==> config.mk <==
export PLATFORM = asap7
export DESIGN_NAME = aws_evt_rx
export DESIGN_NICKNAME = d
export VERILOG_FILES = /design/src/rtl/aws_tm_pkg.sv /design/src/rtl/aws_sync_fifo.sv /design/src/rtl/aws_evt_rx.sv
export SDC_FILE = /design/constraint.sdc
export NUM_CORES = 1
export LEC_CHECK = 0
export ABC_AREA = 1
export BUFFER_PORTS_ARGS = -buffer_cell BUFx2_ASAP7_75t_R
export CAP_MARGIN = 20
export CORE_ASPECT_RATIO = 1.1
export CORE_MARGIN = 1.5
export CORE_UTILIZATION = 30
export CORNER = WC
export CTS_CLUSTER_DIAMETER = 8
export CTS_CLUSTER_SIZE = 24
export DETAILED_ROUTE_END_ITERATION = 16
export SETUP_SLACK_MARGIN = 10.0
export SLEW_MARGIN = 5
export SYNTH_ARGS = -nofsm -noshare
export SYNTH_HDL_FRONTEND = slang
export SYNTH_SLANG_ARGS = --single-unit
==> constraint.sdc <==
# times in ps, capacitances in fF
create_clock -name clk -period 930 [get_ports clk]
set_input_delay 186 -clock clk [delete_from_list [all_inputs] [get_ports clk]]
set_output_delay 186 -clock clk [all_outputs]
set_load 1 [all_outputs]
==> src/rtl/aws_tm_pkg.sv <==
// Definitions shared by the AWS timer event generator and its reader.
// The event word is {lock, timer value}; the timer counts 0..AWSTM_MAX.
package aws_tm_pkg;

   localparam logic [30:0] AWSTM_MAX    = 31'd999_999_999;
   localparam int          EVT_LOCK_BIT = 31;
   localparam int          EVT_W        = 32;

   typedef struct packed {
      logic        lock;
      logic [30:0] tm;
   } aws_evt_t;

   function automatic logic evt_lock(input logic [EVT_W-1:0] word);
      return word[EVT_LOCK_BIT];
   endfunction

endpackage

==> src/rtl/aws_sync_fifo.sv <==
// Single-clock circular FIFO with a registered head-of-queue read port.
// The head register is loaded so that a word pushed into an empty FIFO shows up on the next cycle.
module aws_sync_fifo #(
   parameter int P_WIDTH = 32,
   parameter int P_DEPTH = 4
) (
   input  logic               clk,
   input  logic               rst,
   input  logic               push,
   input  logic [P_WIDTH-1:0] wdata,
   input  logic               pop,
   output logic [P_WIDTH-1:0] rdata,
   output logic               full,
   output logic               empty
);

   localparam int AW = $clog2(P_DEPTH);
   localparam logic [AW:0] LEVEL_ONE = {{AW{1'b0}}, 1'b1};

   logic [P_WIDTH-1:0] mem [P_DEPTH];
   logic [AW:0]        wptr;
   logic [AW:0]        rptr;
   logic [AW:0]        rptr_inc;
   logic [AW:0]        level;
   logic               do_push;
   logic               do_pop;

   // Pointers carry one extra wrap bit so full and empty differ only in the MSB.
   assign empty    = (wptr == rptr);
   assign full     = (wptr[AW] != rptr[AW]) && (wptr[AW-1:0] == rptr[AW-1:0]);
   assign level    = wptr - rptr;
   assign rptr_inc = rptr + LEVEL_ONE;
   assign do_pop   = pop & ~empty;
   assign do_push  = push & (~full | do_pop);

   always_ff @(posedge clk) begin
      if (do_push) begin
         mem[wptr[AW-1:0]] <= wdata;
      end
   end

   always_ff @(posedge clk or posedge rst) begin
      if (rst) begin
         wptr  <= '0;
         rptr  <= '0;
         rdata <= '0;
      end else begin
         if (do_push) begin
            wptr <= wptr + LEVEL_ONE;
         end
         if (do_pop) begin
            rptr <= rptr_inc;
         end
         // Head register follows mem[rptr]; a push into the slot becoming head bypasses memory.
         if (do_pop) begin
            if (level > LEVEL_ONE) begin
               rdata <= mem[rptr_inc[AW-1:0]];
            end else if (do_push) begin
               rdata <= wdata;
            end
         end else if (empty && do_push) begin
            rdata <= wdata;
         end
      end
   end

endmodule

==> src/rtl/aws_evt_rx.sv <==
// Reader for the AWS timer event word: detects each new event, stamps it with the
// cycle interval since the previous one and queues it; also reports lock changes and drops.
module aws_evt_rx
   import aws_tm_pkg::*;
#(
   parameter int P_DEPTH  = 4,
   parameter int P_INTV_W = 32
) (
   input  logic                clk,
   input  logic                rst,
   input  logic [EVT_W-1:0]    evt,
   output logic [EVT_W-1:0]    tm_data,
   output logic [P_INTV_W-1:0] tm_intv,
   output logic                tm_valid,
   input  logic                tm_ready,
   output logic                lock,
   output logic                lock_lost,
   output logic                lock_gain,
   output logic                ovf,
   output logic [7:0]          drop_cnt,
   input  logic                ovf_clr
);

   // tm_data/tm_intv are valid while tm_valid is high and hold until tm_valid & tm_ready.
   localparam int ENTRY_W = EVT_W + P_INTV_W;
   localparam logic [P_INTV_W-1:0] INTV_ONE = {{(P_INTV_W-1){1'b0}}, 1'b1};

   aws_evt_t              r_evt;
   logic                  armed;
   logic [P_INTV_W-1:0]   r_intv;
   logic [P_INTV_W-1:0]   intv_push;
   logic                  new_evt;
   logic                  pop;
   logic                  drop;
   logic                  fifo_full;
   logic                  fifo_empty;
   logic [ENTRY_W-1:0]    fifo_wdata;
   logic [ENTRY_W-1:0]    fifo_rdata;

   assign new_evt    = armed & (evt != r_evt);
   assign intv_push  = (&r_intv) ? r_intv : r_intv + INTV_ONE;
   assign tm_valid   = ~fifo_empty;
   assign pop        = tm_valid & tm_ready;
   assign drop       = new_evt & fifo_full & ~pop;
   assign fifo_wdata = {evt, intv_push};
   assign tm_data    = fifo_rdata[ENTRY_W-1 -: EVT_W];
   assign tm_intv    = fifo_rdata[P_INTV_W-1:0];

   aws_sync_fifo #(
      .P_WIDTH (ENTRY_W),
      .P_DEPTH (P_DEPTH)
   ) u_fifo (
      .clk   (clk),
      .rst   (rst),
      .push  (new_evt),
      .wdata (fifo_wdata),
      .pop   (pop),
      .rdata (fifo_rdata),
      .full  (fifo_full),
      .empty (fifo_empty)
   );

   // The first sampled word only seeds r_evt; armed keeps it out of the queue.
   always_ff @(posedge clk or posedge rst) begin
      if (rst) begin
         r_evt  <= '0;
         armed  <= 1'b0;
         r_intv <= '0;
      end else begin
         r_evt <= evt;
         armed <= 1'b1;
         if (new_evt) begin
            r_intv <= '0;
         end else if (!(&r_intv)) begin
            r_intv <= r_intv + INTV_ONE;
         end
      end
   end

   // Lock pulses are suppressed until armed, so the reset value of lock never causes one.
   always_ff @(posedge clk or posedge rst) begin
      if (rst) begin
         lock      <= 1'b0;
         lock_lost <= 1'b0;
         lock_gain <= 1'b0;
      end else begin
         lock      <= evt_lock(evt);
         lock_lost <= armed & lock & ~evt_lock(evt);
         lock_gain <= armed & ~lock & evt_lock(evt);
      end
   end

   // A drop in the same cycle as ovf_clr restarts the count at one.
   always_ff @(posedge clk or posedge rst) begin
      if (rst) begin
         ovf      <= 1'b0;
         drop_cnt <= '0;
      end else if (drop) begin
         ovf <= 1'b1;
         if (ovf_clr) begin
            drop_cnt <= 8'd1;
         end else if (drop_cnt != 8'hFF) begin
            drop_cnt <= drop_cnt + 8'd1;
         end
      end else if (ovf_clr) begin
         ovf      <= 1'b0;
         drop_cnt <= '0;
      end
   end

endmodule

# After elaboration in Yosys (flattened, before gate mapping)
# Memory sizes are Yosys's and may differ from the RTL's.
# Index checks and enable logic that the tools add are counted.
[totals]
wordCells = 62
mem_count = 1
ramBits = 256
inputBits = 36
regBits = 146
output_inout_bits = 77
[memory_table]
columns = ["memory", "depth", "word_bits", "rd", "rd_ports_with_merged_regs", "write_ports", "line_no", "text"]
rows = [
  ["u_fifo.mem", 4, 64, 1, 0, 1, "aws_sync_fifo.sv:20", "logic [P_WIDTH-1:0] mem [P_DEPTH];"],
]
[classes]
mux = 14
n_eq_ne = 6
add_sub_neg = 5
order_cmp = 1
bitwise_logic = 16
n_reduce_logical = 8
[ops]
columns = ["operator", "n"]
rows = [
  ["$mux W64", 4],
  ["$mux W32", 2],
  ["$add A32 B1 Y32 const B", 1],
  ["$mux W8", 4],
  ["$ne A32 B32 Y1", 1],
  ["$reduce_and A32 Y1", 1],
  ["$and A1 B1 Y1", 10],
  ["$add A8 B1 Y8 const B", 1],
  ["$ne A8 B8 Y1 const B", 1],
  ["$add A3 B1 Y3 const B", 2],
  ["$reduce_bool A2 Y1", 3],
  ["$not A1 Y1", 5],
  ["$mux W1", 4],
  ["$reduce_and A2 Y1", 2],
  ["$eq A3 B3 Y1", 1],
  ["$gt A3 B1 Y1 const B", 1],
  ["$ne A3 B2 Y1 const B", 1],
  ["$sub A3 B3 Y3", 1],
  ["$eq A2 B2 Y1", 1],
  ["$logic_and A1 B1 Y1", 2],
  ["$ne A1 B1 Y1", 1],
  ["$or A1 B1 Y1", 1],
]

# Longest topological paths before layout
[depth]
ltp_word = 9
depth_mapped = 14
depth_no_buf = 11

# Cells and area by module
# A second synthesis with hierarchy kept.
[hier_totals]
hier_cells = 2432
hier_area_um2 = 330.922
[modules_own_cells]
columns = ["module", "area_per_inst_um2", "n_inst", "seq_area_each_um2", "cells_per_inst"]
rows = [
  ["aws_sync_fifo", 270.269, 1, 101.185, 2026],
  ["aws_evt_rx", 60.653, 1, 28.810, 406],
]

# Worst setup path before layout
# Ideal clock, no wire load.
[synth_timing]
kind = "register to register"
startpoint = "register u_fifo.rptr[0]"
endpoint = "register u_fifo.rdata[34]"
arrival_time_ps = 588.7
slack_ps = 302.2
path_buffers = 4
stages_incl_launch_ff = 13
path_cell_list = "DFFASRHQNx1 > BUFx2 > BUFx2 > BUFx2 > NOR2x1 > FAx1 > AO21x1 > OAI21x1 > INVx1 > NOR2x1 > BUFx2 > OAI21x1 > OAI21x1"
[synth_via]
elab_chain_cells = 9
[synth_rtl]
columns = ["element", "line_no", "text"]
rows = [
  ["from (decl)", "aws_sync_fifo.sv:22", "logic [AW:0] rptr;"],
  ["from (signal assigned)", "aws_sync_fifo.sv:52", "rptr <= rptr_inc;"],
  ["branches (longest 9 deep; another with $sub A3 B3 Y3)", "-", ""],
  ["to (signal assigned)", "aws_sync_fifo.sv:57", "rdata <= mem[rptr_inc[AW-1:0]];"],
  ["to (signal assigned)", "aws_sync_fifo.sv:59", "rdata <= wdata;"],
  ["to (signal assigned)", "aws_sync_fifo.sv:62", "rdata <= wdata;"],
  ["to (decl)", "aws_sync_fifo.sv:12", "output logic [P_WIDTH-1:0] rdata,"],
]
# Several ways; the timed one is not identified.
# A chain may end at the register's enable or synchronous reset.

# Worst setup path in the final report
[layout_timing]
startpoint = "register u_fifo.wptr[0]"
endpoint = "register u_fifo.rdata[23]"
[layout_via]
elab_chain_cells = 9
[layout_rtl]
columns = ["element", "line_no", "text"]
rows = [
  ["from (decl)", "aws_sync_fifo.sv:21", "logic [AW:0] wptr;"],
  ["from (signal assigned)", "aws_sync_fifo.sv:49", "wptr <= wptr + LEVEL_ONE;"],
  ["branches (longest 9 deep; another with $sub A3 B3 Y3)", "-", ""],
]
# Several ways; the timed one is not identified.

==> results.txt <==
The number of pins exceeding their max-slew limit in the final report came out at 0. The synthesized netlist contains 40 unique library cells. The register bit count reported by yosys is 402. For this run, the number of Yosys warnings is 1. The number of placement rows is around 130.

The number of buffers created by CTS is 36. Across the routed clock network, the largest skew measured is about 14 ps. The max capacitance violation total came out at 0. The analysis attributes to cell leakage a power of 3720 nW. The die height is 37.3 um. TritonCTS built the clock tree. The largest voltage drop on the vdd net is around 0.0029 V. The largest fanout of any net on the critical path is 24. The die outline area is 0.00127 sq mm. The overall track demand over capacity in global routing is under 10%. After clock tree synthesis, the clock-pin slew on the worst setup and hold paths is 20 ps. The total detailed-routing wirelength is between 7000 and 8000 um. The first-pass GRT wire length is 10700 um.

The area added between synthesis and finish is 9.11%. Gates resized during post-CTS repair numbered 0. The share of the Yosys chip area taken by registers is 40.6%.

The number of global-route vias before repair is 18400. The number of hold buffers added after CTS is 0. The flow ran to the end, and the final reports show no timing, DRC or antenna violations. The number of vias per cell came out at a little over 7. The worst setup path is captured at a flip-flop. The deepest clock path buffer count is 3. The routability congestion estimate is between 0.5 and 0.6. In this run the remaining antenna-violating nets after routing total 0.

The clock net in this run drives a total of between 400 and 500 sinks. In this run the tightest slew margin relative to its limit is between 10% and 20%. For this run, asynchronously set or reset flops after synthesis account for ~36%.

The count of cells along the worst register-to-register path is 10. At the pin with the least slew margin, the transition time is 271 ps. CTS built an H-tree with a depth of 2. The worst path required time is slightly above 1000 ps.

The number of vias after detailed routing came out at slightly above 20000. The synthesized netlist occupies a cell area of 320 sq um. The top achievable clock speed came out at approximately 1400 MHz.

The core region is ~0.0011 sq mm. The first-pass iteration count of the detailed router came out at 4. The number of setup violations in the final report came out at 0. Among all flip-flop cells after synthesis, the most frequent one is DFFHQNx1. The clock root buffer is BUFx8. The power per cell area is between 5000 and 6000 mW/mm^2. The final hold violation count came out at 0. The net total in the final layout is ~2600.

After global routing the overflow that remains totals 0. The most common cell after layout, fill and taps aside is OAI21x1. The number of design-rule violations left by the first detailed-router iteration came out at a little over 300.

Dividing the detail-routed wire length by the instance count gives 2.44 um. Entering global routing, the biggest net connects between 70 and 80 pins. Power comes to 0.00180 W.

Setup repair after global routing left no endpoint under its margin. The number of remaining DRC errors is 0. The arrival time reported for the critical path endpoint came out at between 700 and 800 ps. The number of I/O port buffers is between 100 and 150.

The gate count after technology mapping is between 2000 and 2500. In the layout the commonest cells are OAI21x1 (659), INVx1 (412), DFFHQNx1 (256). The total setup buffers inserted after CTS is 0. The min-delay analysis places its worst path in the category input pin to flip-flop. For this configuration, the core starts out at a cell density of between 30 and 40%. In the final layout, the share of cells above drive strength 1 is 15.8%. The boundary pin count came out at around 110. The mean post-synth cell area came out at approximately 0.14 sq um. The post-route setup TNS is 0 ps.

The estimated wirelength of the detail-placed design came out at 4490 um. Counting I/O delays and the setup requirement, the final critical path takes approximately 710 ps. The worst setup path is launched from a flip-flop.

The floorplan step set the die width to about 34 um. The critical path is of the flip-flop to flip-flop type. Along the worst hold path, the cell count comes to 1. The diode insertion count for antenna repair came out at 0. The clock reaches the later pin of the worst-skew pair after between 100 and 150 ps. In the finished design, the share of the clock period the worst path needs comes to between 70% and 80%.
[area by class of cell]
cell class | instances | area [sq um]
tie | 147 | 6.43
timing repair buffer | 149 | 11.9
inverter | 424 | 19.0
tap | 316 | 9.21
multi-input combinational | 1374 | 155
fill | 4841 | 709
clock buffer | 50 | 14.2
sequential | 402 | 130
clock inverter | 15 | 3.19
[final timing paths]
path,startpoint,to,slack [ps]
max,u_fifo.wptr[0]$_DFFE_PP0P_,u_fifo.rdata[23]$_DFFE_PP0P_,224
min,evt[12],r_evt[12]$_DFF_PP0_,60
max reg2reg,u_fifo.wptr[0]$_DFFE_PP0P_,u_fifo.rdata[23]$_DFFE_PP0P_,224
min reg2reg,drop_cnt[5]$_DFFE_PP0P_,drop_cnt[5]$_DFFE_PP0P_,83
max in group asynchronous,rst,u_fifo.rdata[28]$_DFFE_PP0P_,616
min in group asynchronous,rst,r_evt[23]$_DFF_PP0_,95
[critical path, cell delays in order (launching register included)]
cell         delay [ps]
DFFASRHQNx1         126
INVx1                42
NOR2x1               29
FAx1                 66
AO21x1               42
OAI21x1              42
INVx3                73
NOR2x1               36
BUFx2               125
OAI21x1              44
OAI21x1              18
[metrics by stage]
step                      cells  utilization (%)  hold slack [ps]  area [sq um]  worst slack, ps
after floorplan            2504                -             79.1           326             46.7
after detailed placement   2812             31.3             83.5           332              178
after global routing       2877             33.0             47.8           349              193
final                      2877             33.0             60.4           349              224
after CTS                  2877             33.0             51.1           349              225
after global placement     2812             31.3             83.0           332              180
[kinds of logic (layout without fill, tap and decap cells)]
family / after synthesis / in the layout / synth area share (%)
buffers and inverters: 581 / 638 / 10.9
other: 1 / 147 / 0.0137
and+or+nand+nor: 385 / 385 / 11.4
AOI/OAI and AO/OA: 915 / 915 / 33.4
adders and majority gates: 1 / 1 / 0.0638
xor gates and xnor gates: 73 / 73 / 3.66
DFF: 402 / 402 / 40.6
[registers in the layout, indices dropped and copies added (netlist names)]
| register | count |
|---|---|
| u_fifo.rptr | 3 |
| r_evt | 31 |
| drop_cnt | 8 |
| lock_lost | 1 |
| u_fifo.wptr | 3 |
| armed | 1 |
| lock_gain | 1 |
| r_intv | 32 |
| u_fifo.mem | 256 |
| ovf | 1 |
| u_fifo.rdata | 64 |
| lock | 1 |
[cells in the mapped netlist (7+ instances only)]
| cell type | n | share of area [%] |
|---|---|---|
| AND2x2 | 20 | 0.55 |
| AND3x1 | 16 | 0.44 |
| AO21x1 | 64 | 1.7 |
| AO22x1 | 61 | 2.5 |
| AOI211x1 | 7 | 0.38 |
| AOI21x1 | 26 | 0.95 |
| AOI22x1 | 42 | 1.9 |
| BUFx12f | 12 | 0.98 |
| BUFx2 | 92 | 2.1 |
| BUFx3 | 9 | 0.25 |
| BUFx4f | 30 | 1.1 |
| BUFx6f | 12 | 0.55 |
| DFFASRHQNx1 | 146 | 17 |
| DFFHQNx1 | 256 | 23 |
| INVx1 | 419 | 5.7 |
| NAND2x1 | 179 | 4.9 |
| NAND2x2 | 19 | 0.87 |
| NAND3x1 | 9 | 0.45 |
| NOR2x1 | 123 | 3.4 |
| NOR2x2 | 7 | 0.32 |
| OA211x2 | 11 | 0.40 |
| OA21x2 | 42 | 1.3 |
| OAI21x1 | 659 | 24 |
| XNOR2x2 | 34 | 1.7 |
| XOR2x2 | 39 | 2.0 |
[power by group]
group	switching (W)	internal, W	total, W
clock network	0.000177	0.000263	0.000440
logic	0.000544	0.000247	0.000793
registers	0.0000308	0.000531	0.000563
[per-layer routing]
metal	GRT usage [%]	part of all wire, %	routed length (um)
M7	0	0	0
M6	0	0	0
M5	1.17	2.3	160
M4	1.41	7.2	508
M3	13.7	50	3480
M2	15.9	41	2870
(Power assumes the default switching activity.)
